### src/rtl/mem_arbiter.sv
// Two-port round-robin arbiter in front of the single-ported memory.
// Port 0 is instruction fetch and port 1 is load/store. Each access strobes memory for one cycle, then pulses ready.
module mem_arbiter #(
    parameter int AW = 32,
    parameter int DW = 32
) (
    input  logic          clk,
    input  logic          reset,
    input  logic          p0_req,
    input  logic          p0_we,
    input  logic [AW-1:0] p0_addr,
    input  logic [DW-1:0] p0_wdata,
    output logic          p0_ready,
    output logic [DW-1:0] p0_rdata,
    input  logic          p1_req,
    input  logic          p1_we,
    input  logic [AW-1:0] p1_addr,
    input  logic [DW-1:0] p1_wdata,
    output logic          p1_ready,
    output logic [DW-1:0] p1_rdata,
    output logic          mem_read,
    output logic          mem_write,
    output logic [AW-1:0] mem_addr,
    output logic [DW-1:0] mem_wdata,
    input  logic [DW-1:0] mem_rdata
);

    typedef enum logic [1:0] {
        IDLE = 2'd0,
        BUSY = 2'd1,
        RESP = 2'd2
    } state_t;

    state_t        state_r;
    logic          owner_r;
    logic          last_r;
    logic          mem_read_r;
    logic          mem_write_r;
    logic [AW-1:0] mem_addr_r;
    logic [DW-1:0] mem_wdata_r;

    logic          elig0_s;
    logic          elig1_s;
    logic          grant_s;
    logic          winner_s;
    logic          win_we_s;
    logic [AW-1:0] win_addr_s;
    logic [DW-1:0] win_wdata_s;

    // Eligibility and round-robin winner; the owner in RESP still holds req and must be masked
    always_comb begin
        elig0_s     = p0_req && !((state_r == RESP) && (owner_r == 1'b0));
        elig1_s     = p1_req && !((state_r == RESP) && (owner_r == 1'b1));
        grant_s     = elig0_s || elig1_s;
        if (elig0_s && elig1_s) begin
            winner_s = ~last_r;
        end else begin
            winner_s = elig1_s;
        end
        if (winner_s) begin
            win_we_s    = p1_we;
            win_addr_s  = p1_addr;
            win_wdata_s = p1_wdata;
        end else begin
            win_we_s    = p0_we;
            win_addr_s  = p0_addr;
            win_wdata_s = p0_wdata;
        end
    end

    // Arbitration FSM with registered memory strobes, address and write data
    always_ff @(posedge clk or posedge reset) begin
        if (reset) begin
            state_r     <= IDLE;
            owner_r     <= 1'b0;
            last_r      <= 1'b1;
            mem_read_r  <= 1'b0;
            mem_write_r <= 1'b0;
            mem_addr_r  <= {AW{1'b0}};
            mem_wdata_r <= {DW{1'b0}};
        end else begin
            case (state_r)
                IDLE, RESP: begin
                    if (grant_s) begin
                        state_r     <= BUSY;
                        owner_r     <= winner_s;
                        last_r      <= winner_s;
                        mem_read_r  <= ~win_we_s;
                        mem_write_r <= win_we_s;
                        mem_addr_r  <= win_addr_s;
                        mem_wdata_r <= win_wdata_s;
                    end else begin
                        state_r     <= IDLE;
                        mem_read_r  <= 1'b0;
                        mem_write_r <= 1'b0;
                    end
                end
                BUSY: begin
                    state_r     <= RESP;
                    mem_read_r  <= 1'b0;
                    mem_write_r <= 1'b0;
                end
                default: begin
                    state_r     <= IDLE;
                    mem_read_r  <= 1'b0;
                    mem_write_r <= 1'b0;
                end
            endcase
        end
    end

    // Response steering: only the owner sees ready and data, and only while in RESP
    always_comb begin
        p0_ready = 1'b0;
        p1_ready = 1'b0;
        p0_rdata = {DW{1'b0}};
        p1_rdata = {DW{1'b0}};
        if (state_r == RESP) begin
            if (owner_r) begin
                p1_ready = 1'b1;
                p1_rdata = mem_rdata;
            end else begin
                p0_ready = 1'b1;
                p0_rdata = mem_rdata;
            end
        end else begin
            p0_ready = 1'b0;
            p1_ready = 1'b0;
        end
    end

    assign mem_read  = mem_read_r;
    assign mem_write = mem_write_r;
    assign mem_addr  = mem_addr_r;
    assign mem_wdata = mem_wdata_r;

endmodule

### config.mk
export PLATFORM = ihp-sg13g2
export DESIGN_NAME = mem_arbiter
export DESIGN_NICKNAME = d
export VERILOG_FILES = /design/src/rtl/mem_arbiter.sv
export SDC_FILE = /design/constraint.sdc
export NUM_CORES = 1
export LEC_CHECK = 0
export ABC_AREA = 1
export BUFFER_PORTS_ARGS = -buffer_cell sg13g2_buf_4
export CAP_MARGIN = 10
export CORE_ASPECT_RATIO = 1.4
export CORE_MARGIN = 20
export CORE_UTILIZATION = 41
export DETAILED_ROUTE_END_ITERATION = 6
export PLACE_DENSITY_LB_ADDON = 0.25
export SETUP_SLACK_MARGIN = 0.1
export SYNTH_ARGS = -nofsm -noshare
export SYNTH_HDL_FRONTEND = slang
export SYNTH_SLANG_ARGS = --single-unit
### constraint.sdc
create_clock -name clk -period 5.75 [get_ports clk]
set_clock_uncertainty 0.2 [all_clocks]
set_input_delay 0.8625 -clock clk [delete_from_list [all_inputs] [get_ports clk]]
set_output_delay 0.8625 -clock clk [all_outputs]
set_load 0.02 [all_outputs]
Word-level counts from Yosys, hierarchy flattened
Cells that the tools add are included.
Widths: inputs -> output; s select.
{"block": "classes", "n_eq_ne": 2, "n_mux": 18, "n_bitwise": 3, "n_reduce_logical": 11}
{"cell": "$mux 32", "count": 6}
{"cell": "$mux 1", "count": 11}
{"cell": "$logic_and 1x1->1", "count": 5}
{"cell": "$pmux 2 s2", "count": 1}
{"cell": "$not 1->1", "count": 3}
{"cell": "$eq 2x1->1 const B", "count": 1}
{"cell": "$eq 2x2->1 const B", "count": 1}
{"cell": "$logic_not 1->1", "count": 2}
{"cell": "$logic_not 2->1", "count": 1}
{"cell": "$reduce_and 2->1", "count": 1}
{"cell": "$reduce_or 2->1", "count": 1}
{"cell": "$logic_or 1x1->1", "count": 1}
{"block": "word_totals", "reg_bits": 70, "in_bits": 166, "out_inout_bits": 132, "elab_cells": 41}

Depth between registers and ports, before layout
Gate-level depths: netlist of run 1.
{"block": "logic_depth", "ltp_word": 10, "mapped_depth": 11, "ltp_nobuf": 7}

Worst setup path after synthesis of run 1
OpenSTA, ideal clock, no wires.
{"block": "synth_timing", "path_type": "input port to output port", "startpoint": "input port mem_rdata[0]", "endpoint": "output port p0_rdata[0]", "arrival_time_ns": 1.042, "required_time_ns": 4.688, "setup_slack_ns": 3.645, "cell_stages": 2, "n_path_buf": 0, "path_cell_list": "inv_1 nor2_1"}
{"block": "synth_between", "elab_chain_len": 2}
{"element": "start, declared", "line": "25", "source": "input logic [DW-1:0] mem_rdata"}
{"element": "$mux 32", "line": "119", "source": "if (owner_r) begin"}
{"element": "$mux 32", "line": "118", "source": "if (state_r == RESP) begin"}
{"element": "end, declared", "line": "14", "source": "output logic [DW-1:0] p0_rdata,"}
No other way between the ends.

Worst setup path in the final report of run 1
{"block": "layout_timing", "startpoint": "register state_r[0]", "endpoint": "output port p0_rdata[13]"}
{"block": "layout_between", "elab_chain_len": 2}
{"element": "start, declared", "line": "34", "source": "state_t state_r;"}
{"element": "start signal, assigned", "line": "74", "source": "state_r <= IDLE;"}
{"element": "start signal, assigned", "line": "85", "source": "state_r <= BUSY;"}
{"element": "start signal, assigned", "line": "93", "source": "state_r <= IDLE;"}
{"element": "$eq 2x2->1", "line": "118"}
{"element": "$mux 32", "line": "118"}
No other way between the ends.

==> results of run 1 <==
-- state kept, by name, indices dropped and copies added, names as in the netlist --
| register | cells |
|---|---|
| last_r | 1 |
| mem_wdata | 32 |
| mem_addr | 32 |
| state_r | 2 |
| mem_write | 1 |
| owner_r | 1 |
| mem_read | 1 |
-- final timing paths --
| kind | from | to | slack (ns) |
|---|---|---|---|
| worst max-delay path | state_r[0] | p0_rdata[13] | 3.12 |
| worst min-delay path | state_r[1] | state_r[1] | 0.07 |
| worst max register to register | state_r[0] | mem_wdata[5] | 3.61 |
| worst min register to register | state_r[1] | state_r[1] | 0.07 |
| max in group asynchronous | reset | mem_wdata[27] | 3.89 |
| min in group asynchronous | reset | mem_addr[31] | 0.65 |
-- stage by stage --
| step | instances | setup WS [ns] | total power, mW | hold slack [ns] | utilization, % |
|---|---|---|---|---|---|
| finish | 846 | 3.119 | 2.689 | 0.07447 | 73.12 |
| detailed placement | 819 | 3.351 | 2.108 | 0.06345 | 68.32 |
| global placement | 819 | 3.432 | 2.085 | 0.06038 | 68.32 |
| floorplan | 497 | 3.259 | 1.583 | 0.04676 | - |
| global route | 846 | 2.918 | 2.822 | 0.07740 | 73.12 |
| CTS | 846 | 3.065 | 2.708 | 0.07165 | 73.12 |
-- critical path, delay by kind of cell, from the launching register on --
kind / cells / cell delay, ns
buffers and inverters: 5 / 0.72
flip-flops: 1 / 0.19
AND/OR/NAND/NOR: 2 / 0.36
-- power by group through the flow --
stage	combinational (mW)	clock (mW)	sequential [mW]
floorplan	0.405	0	1.18
global placement	1.01	0	1.07
detailed placement	1.03	0	1.07
CTS	1.04	0.599	1.07
global route	1.11	0.619	1.09
finish	1.03	0.590	1.07
-- area by class of cell --
type / instances / area (sq um)
fill: 765 / 4507
sequential: 70 / 3429
clock inverter: 10 / 54.43
clock buffer: 17 / 749.3
multi-input combinational: 336 / 2936
inverter: 40 / 226.8
timing repair buffer: 373 / 4863
-- layer usage --
layer | vias up | GRT usage, %
Metal1 | 2448 | -
Metal2 | 2131 | 30.47
Metal3 | 144 | 18.28
Metal4 | 2 | 0.6314
Metal5 | - | 0
-- cell usage after synthesis --
cell type	count
buf_8	6
buf_2	21
dfrbpq_1	70
nor2_1	65
nand4_1	64
nand2_2	2
buf_1	20
o21ai_1	2
buf_4	4
and3_1	1
nand3_1	132
a21oi_1	1
inv_4	1
nand2_1	68
a21oi_2	1
inv_1	37
inv_2	2
-- cell families (layout without fill, tap and decap cells) --
kind of cell    after synthesis  after routing  synth area share, %
compound gates                4              4               0.5855
buf+inv                      91            440                10.69
flops                        70             70                48.12
simple gates                332            332                40.61
==> out/results.ini, run 1 <==
[logic_synthesis]
netlist_area_sq_um = 7127
yosysWarnings = 1
avgSynthCellArea_sq_um = 14.34
synthCells = 497
ys_ff_latch = 70
syn_nets = 663
synth_top_area_share_pct = 48.12
yosys.area.top_type = dfrbpq_1
synthTopCellsByArea = dfrbpq_1 (48%), nand3_1 (17%), nand4_1 (9.8%)
yosysSeqAreaShare_pct = 48.12
synth_cell_type_count = 17

[clocking]
ctsHtreeMaxLevel = 4
hold_buffers = 0
cts-resized-gates = 0
cts_setup_buffers = 0
clock_sinks = 70
cts_buffer_depth = 2
numCtsBuffers = 17
cts_tree = done
clkTransAtPathRegs_ns = 0.03
insertion_delay_ns = 0.29
root_buffer = buf_8

[sta]
rsz0062_at_grt = no
finalCritPeriodShare_pct = 45.76
worst_pin_slew_ns = 0.2570
setup_viol = 0
drv_slew = 0
finalCriticalPeriod_ns = 2.631
drv_fanout = 1
hold_viol = 0
setup-tns-final_ns = 0
max_freq_ghz = 0.3800
max_slew_margin_pct = 89.75

[final_layout]
layout_commonest_cell = buf_4
final_cell_area_sq_um = 12260
synthToLayoutAreaGrowth_pct = 72.00
diodes = 0
num-nets-final = 1004
mostFrequentLayoutCells = buf_4 (297), nand3_1 (132), buf_1 (76), dfrbpq_1 (70), nand2_1 (68)
layout-drive-gt1-share_pct = 37.83

[global_route]
antenna_found_initial = 0
grt_max_degree = 17
groute.usage.overall_pct = 11.95
gr-total-overflow = 0
grt_pass1_vias = 4937
grt_pass1_wl_um = 38430

[power_and_ir_drop]
p_int_mw = 1.866
power_density_nw_per_um2 = 219.4
ir_drop_uv = 2458
switching_share_pct = 30.60
power_leakage_nw = 403.5
sequentialPowerShare_pct = 39.8
switchingPower_mw = 0.8229
p_clk_share_pct = 21.9
p_comb_share_pct = 38.2

[worst_setup_path]
reg2regPathDepth = 12
critPathLaunchType = register
cp_cell_sequence = inv_2 > buf_1 > nand3_1 > buf_1 > buf_1 > nor2_1 > buf_4
path_max_fanout = 8
cpMostUsedCell = buf_1
crit_type = reg -> out
crit_path_max_incr_delay_ns = 0.26
worst_ep_required_time_ns = 4.69
cp_data_arrival_time_ns = 1.57
critPathSlowestCell = nand3_1
worstSetupEndpointType = primary output

[floorplan]
start_util_pct = 42.51
die-area_sq_um = 29680
die_x_um = 151.4
rows = 40
core_area_sq_um = 16770
taps = 0
ios = 298
die_h_um = 196

[min_path]
hold_depth = 1
hp-class = reg -> reg

[drt]
avgViaCountPerCell = 5.585
wl_metal4_um = 1090
routedWlPerCell_um = 30.16
dr_wl_metal3_um = 11170
drtIter0Drc = 274
drt_wl_total_um = 25520
metal2_length_um = 13240
dr.max_layer_used = Metal5
vias = 4725
dr.pass1.iters = 4
drc = 0
detail-route-antenna-nets = 0

[placed_design]
placed_area_sq_um = 11450
port_buffers = 297
place.gp.congestion = 0.6547
hpwl_um = 22460

[run_status]
violations = max-fanout violations
status = finished, violations left

[job]
maxCapViolations = 0

Note: power is estimated with default switching activity, not from simulation.
==> inputs of run 2 (changes only) <==
Clock period 5.75 ns to 2.6 ns, I/O delays scaled along.
==> run 2 against run 1 <==
  * The flow still finishes with violations (max-fanout violations)
  * Design area up 0.56%
  * Hold slack better by 0.00073 ns
  * Sequential power up 120%
  * Clock power up 120%
  * Worst setup slack worse by 2.5 ns
  * Largest cell class unchanged
  * Via count up 1.2%
  * Clock-buffer cell count unchanged
  * Highest routed layer is now Metal4
  * Cell count up 1.1%
==> out/results.ini, run 2 (synthesized netlist as in run 1, its figures left out) <==
[floorplan]
die_x_um = 151.4  ; unchanged
rows = 40  ; unchanged
die-area_sq_um = 29680  ; unchanged
taps = 0  ; unchanged
ios = 298  ; unchanged
start_util_pct = 42.51  ; unchanged
core_area_sq_um = 16770  ; unchanged
die_h_um = 196  ; unchanged

[final_layout]
layout_commonest_cell = buf_4
layout-drive-gt1-share_pct = 37.66  ; -0.16 points
num-nets-final = 1013  ; +0.90%
diodes = 0  ; unchanged
final_cell_area_sq_um = 12330  ; +0.56%
synthToLayoutAreaGrowth_pct = 72.96
mostFrequentLayoutCells = buf_4 (297), nand3_1 (132), buf_1 (83), dfrbpq_1 (70), nand2_1 (68)

[sta]
max_slew_margin_pct = 89.65  ; -0.094 points
finalCritPeriodShare_pct = 75.82
worst_pin_slew_ns = 0.2594  ; +0.002359 ns
setup-tns-final_ns = 0  ; unchanged
max_freq_ghz = 0.5073
rsz0062_at_grt = no
hold-worst-slack_ns = 0.07520  ; +0.0007303 ns
fin_ws_ns = 0.6287  ; -2.490 ns
hold_viol = 0  ; unchanged
drv_slew = 0  ; unchanged
finalCriticalPeriod_ns = 1.971
drv_fanout = 1  ; unchanged
setup_viol = 0  ; unchanged

[drt]
avgViaCountPerCell = 5.594  ; +0.16%
detail-route-antenna-nets = 0  ; unchanged
vias = 4783  ; +1.2%
drc = 0  ; unchanged
dr.pass1.iters = 4  ; unchanged
drt_wl_total_um = 25850  ; +1.3%
routedWlPerCell_um = 30.24  ; +0.25%
drtIter0Drc = 315  ; +15%

[clocking]
insertion_delay_ns = 0.29  ; about the same
clkTransAtPathRegs_ns = 0.03  ; about the same
cts_tree = done
hold_buffers = 0  ; unchanged
cts-resized-gates = 0  ; unchanged
cts_setup_buffers = 0  ; unchanged
numCtsBuffers = 17  ; unchanged
ctsHtreeMaxLevel = 4  ; unchanged
root_buffer = buf_8
clock_sinks = 70  ; unchanged
cts_buffer_depth = 2  ; unchanged

[worst_setup_path]
worst_ep_required_time_ns = 2.01  ; -2.68 ns
path_max_fanout = 8  ; unchanged
reg2regPathDepth = 11  ; -1
cp_data_arrival_time_ns = 1.38  ; -0.19 ns
crit_type = reg -> out
critPathLaunchType = register
worstSetupEndpointType = primary output

[placed_design]
place.gp.congestion = 0.6506  ; -0.63%
hpwl_um = 22840  ; +1.7%
placed_area_sq_um = 11520  ; +0.60%
dpl_worst_slack_ns = 0.7098  ; -2.641 ns
port_buffers = 297  ; unchanged

[power_and_ir_drop]
power_leakage_nw = 406.2  ; +0.67%
ir_drop_uv = 6084  ; +150%
switching_share_pct = 30.75  ; +0.15 points
p_int_mw = 4.135  ; +120%
p_clk_share_pct = 21.8  ; about the same
power_density_nw_per_um2 = 484.4  ; +120%
p_comb_share_pct = 38.4  ; +0.2 points
sequentialPowerShare_pct = 39.7  ; about the same
switchingPower_mw = 1.836  ; +120%

[min_path]
hold_depth = 1  ; unchanged
hp-class = reg -> reg

[run_status]
violations = max-fanout violations
status = finished, violations left

[global_route]
gr-total-overflow = 0  ; unchanged
grt_pass1_wl_um = 38300  ; -0.34%
antenna_found_initial = 0  ; unchanged
grt_max_degree = 17  ; unchanged
grt_pass1_vias = 4929  ; -0.16%
groute.usage.overall_pct = 11.89  ; -0.063 points

[job]
maxCapViolations = 0  ; unchanged

==> run 2: critical path: stages, from the launching register on <==
cell	delay, ns
dfrbpq_1	0.19
inv_2	0.07
nand3_1	0.12
buf_1	0.18
buf_1	0.16
buf_1	0.15
nor2_1	0.09
buf_4	0.12
==> run 2: through the flow <==
step	instances	power [mW]	utilization [%]
after CTS	855	6.013	73.53
final	855	5.971	73.53
after floorplan	497	3.502	-
after global routing	855	6.256	73.53
after detailed placement	828	4.691	68.73
after global placement	828	4.626	68.73
==> run 2: area by class of cell <==
cell class / instances / area (sq um)
multi-input cells: 336 / 2936
clock inverters: 10 / 54.43
clock buffers: 17 / 749.3
fillers: 739 / 4438
repair buffers: 382 / 4932
inverters: 40 / 226.8
flip-flops and latches: 70 / 3429
==> run 2: layer usage <==
metal   part of all wire, %  GRT usage [%]  up-vias  routed length (um)
Metal5                    0              0        -                   0
Metal1                    -              -     2462                   -
Metal3                   43          17.45      166               11070
Metal4                  3.8         0.5698        0                 993
Metal2                   53          31.34     2155               13790
==> run 2: power groups by stage <==
stage	Clock [mW]	Combinational [mW]	Sequential [mW]
2_1_floorplan	0	0.897	2.61
3_3_place_gp	0	2.26	2.37
3_5_place_dp	0	2.31	2.38
4_1_cts	1.32	2.32	2.38
5_1_grt	1.36	2.48	2.42
6_report	1.30	2.29	2.37
==> run 2: path summary, 6_finish.rpt <==
path / startpoint / endpoint / slack (ns)
worst max-delay path: state_r[0] / p1_rdata[24] / 0.63
worst min-delay path: state_r[1] / state_r[1] / 0.08
worst max register to register: state_r[0] / mem_addr[15] / 0.69
worst min register to register: state_r[1] / state_r[1] / 0.08
max in group asynchronous: reset / mem_wdata[22] / 1.47
min in group asynchronous: reset / mem_addr[20] / 0.19
==> inputs of run 3 (changes only) <==
Settings changed: CORE_UTILIZATION 41 to 40.
Clock period 2.6 ns to 1.7 ns, I/O delays scaled along.
==> run 3 against run 2 <==
  * The run still ends with max-fanout violations unresolved
  * Core utilization grew 13 points
  * Flip-flop and latch count is the same
  * Hold slack lost 0.071 ns
  * Highest routed layer is now Metal5
  * Routed wire length grew 37%
  * Non-clock buffer count grew 148
  * Design area grew 23%
  * Sequential power grew 54%
  * Die area grew 1.9%
  * Largest cell class unchanged
  * Worst setup slack lost 0.49 ns
  * Via count grew 29%
  * First-iteration DRC count grew 86%
==> out/results.ini, run 3 (synthesized netlist as in run 1, its figures left out) <==
[drt]
routedWlPerCell_um = 35.26  ; +17%
drt_wl_total_um = 35370  ; +37%
avgViaCountPerCell = 6.167  ; +10%
dr_wl_metal3_um = 13350  ; +21%
metal2_length_um = 18040  ; +31%
dr.pass1.iters = 5  ; +1
drc = 0  ; unchanged
wl_metal4_um = 3967  ; +300%
detail-route-antenna-nets = 0  ; unchanged
drtIter0Drc = 585  ; +86%
vias = 6186  ; +29%

[sta]
fin_ws_ns = 0.1417  ; -0.4870 ns
finalCritPeriodShare_pct = 91.66
finalCriticalPeriod_ns = 1.558
setup_viol = 0  ; unchanged
max_freq_ghz = 0.6417
max_slew_margin_pct = 90.27  ; +0.62 points
drv_slew = 0  ; unchanged
setup-tns-final_ns = 0  ; unchanged
rsz0062_at_grt = yes
drv_fanout = 1  ; unchanged
worst_pin_slew_ns = 0.2440  ; -0.01544 ns
hold_viol = 0  ; unchanged

[power_and_ir_drop]
power_density_nw_per_um2 = 655.9  ; +35%
p_total_mw = 9.911  ; +66%
power_leakage_nw = 361.0  ; -11%
ir_drop_uv = 30720  ; +400%

[global_route]
grt_pass1_wl_um = 49050  ; +28%
grt.metal4_usage_pct = 3.021  ; +2.5 points
antenna_found_initial = 0  ; unchanged
globalRoutemetal3Util_pct = 19.60  ; +2.1 points
grt_pass1_vias = 5932  ; +20%
busiest_layer = Metal2
grt_max_degree = 17  ; unchanged
gr-usage-metal2_pct = 40.47  ; +9.1 points
groute.usage.overall_pct = 15.00  ; +3.1 points
gr-total-overflow = 0  ; unchanged

[placed_design]
dp.cells = 831  ; +0.36%
place.gp.congestion = 0.6479  ; -0.42%
port_buffers = 297  ; unchanged
hpwl_um = 22560  ; -1.2%
dpl_worst_slack_ns = 0.007623  ; -0.7022 ns
placed_area_sq_um = 11560  ; +0.35%

[final_layout]
num-nets-final = 1161  ; +15%
mostFrequentLayoutCells = buf_4 (287), nand3_1 (132), dlygate4sd3_1 (129), dfrbpq_1 (69), nand2_1 (68)
fin_cells = 1003  ; +17%
layout_commonest_cell = buf_4
diodes = 0  ; unchanged
fill_cells = 496  ; -33%
layout-drive-gt1-share_pct = 40.18  ; +2.5 points
final_cell_area_sq_um = 15110  ; +23%
synthToLayoutAreaGrowth_pct = 112.0

[min_path]
hold_start = p1_addr[11]
hp-class = in -> reg
hold_depth = 3  ; +2
hold_path_end = mem_addr[11]

[floorplan]
die_h_um = 197.9  ; +0.99%
die-area_sq_um = 30250  ; +1.9%
ios = 298  ; unchanged
die_x_um = 152.8  ; +0.91%
start_util_pct = 40.94  ; -1.6 points
core_area_sq_um = 17410  ; +3.8%
rows = 41  ; +2.5%
taps = 0  ; unchanged

[worst_setup_path]
reg2regPathDepth = 10  ; -1
cp_data_arrival_time_ns = 1.51  ; +0.13 ns
ff2ff_setup_slack_ns = 0.14  ; -0.55 ns
worstSetupEndpointType = register
worst_ep_required_time_ns = 1.65  ; -0.36 ns
r2r-end = mem_wdata[8]
crit_type = reg -> reg
r2r-start = state_r[0]
path_max_fanout = 8  ; unchanged
critPathLaunchType = register

[clocking]
cts_buffer_depth = 2  ; unchanged
ctsHtreeMaxLevel = 4  ; unchanged
cts_tree = done
numCtsBuffers = 17  ; unchanged
insertion_delay_ns = 0.29  ; about the same
clkTransAtPathRegs_ns = 0.03  ; about the same
root_buffer = buf_8
clock_sinks = 70  ; unchanged

[job]
maxCapViolations = 0  ; unchanged

[run_status]
status = finished, violations left
violations = max-fanout violations

-- run 3: per-stage QoR --
step	utilization, %	hold WS, ns
6_report	86.80	0.004667
5_1_grt	86.80	-0.01165
4_1_cts	83.83	0.0007199
3_5_place_dp	66.43	0.06613
3_3_place_gp	66.39	0.06366
2_1_floorplan	-	0.04676
-- run 3: area by class of cell --
type / instances / area (sq um) / area share, %
clock inverters: 10 / 54.43 / 0.3602
clock buffers: 17 / 749.3 / 4.959
flip-flops and latches: 70 / 3431 / 22.71
repair buffers: 530 / 7606 / 50.34
inverters: 40 / 232.2 / 1.537
multi-input cells: 336 / 3037 / 20.10
-- run 3: worst max-delay path: stages, from the launching register on --
cell and delay (ns):
dfrbpq_2 0.20, inv_4 0.03, nand3_1 0.05, buf_1 0.09, nand3_1 0.14, nand2_2 0.07
buf_4 0.13, buf_2 0.10, buf_2 0.13, nand3_1 0.17, nand3_1 0.10
-- run 3: worst max-delay path by stage --
stage                          endpoint  slack [ns]  cells after the start       start
after detailed placement   mem_wdata[5]       0.008                      9  state_r[0]
after global placement    mem_wdata[24]        0.19                      7      p0_req
final                      mem_wdata[8]        0.14                     10  state_r[0]
after global routing       mem_wdata[8]        0.03                     10  state_r[0]
after CTS                  mem_addr[17]        0.11                      9  state_r[0]
after floorplan                  last_r        0.43                      1       reset
-- run 3: repair_timing --
action,CTS,global route
setup buffers,9,7
endpoints found under the hold margin,66,0
pin swaps,2,12
gates cloned,0,0
gates resized for setup,14,99
hold buffers,129,0
setup endpoints to repair,67,88
-- run 3: where the power goes --
part           total, mW  internal (mW)  switching [mW]
combinational       4.23           1.99            2.25
clock               2.01           1.42           0.590
sequential          3.66           3.32           0.340
-- run 3: layer usage --
layer | part of all wire [%] | up-vias
Metal1 | - | 2757
Metal2 | 51 | 2977
Metal3 | 38 | 448
Metal4 | 11 | 4
Metal5 | 0.028 | -
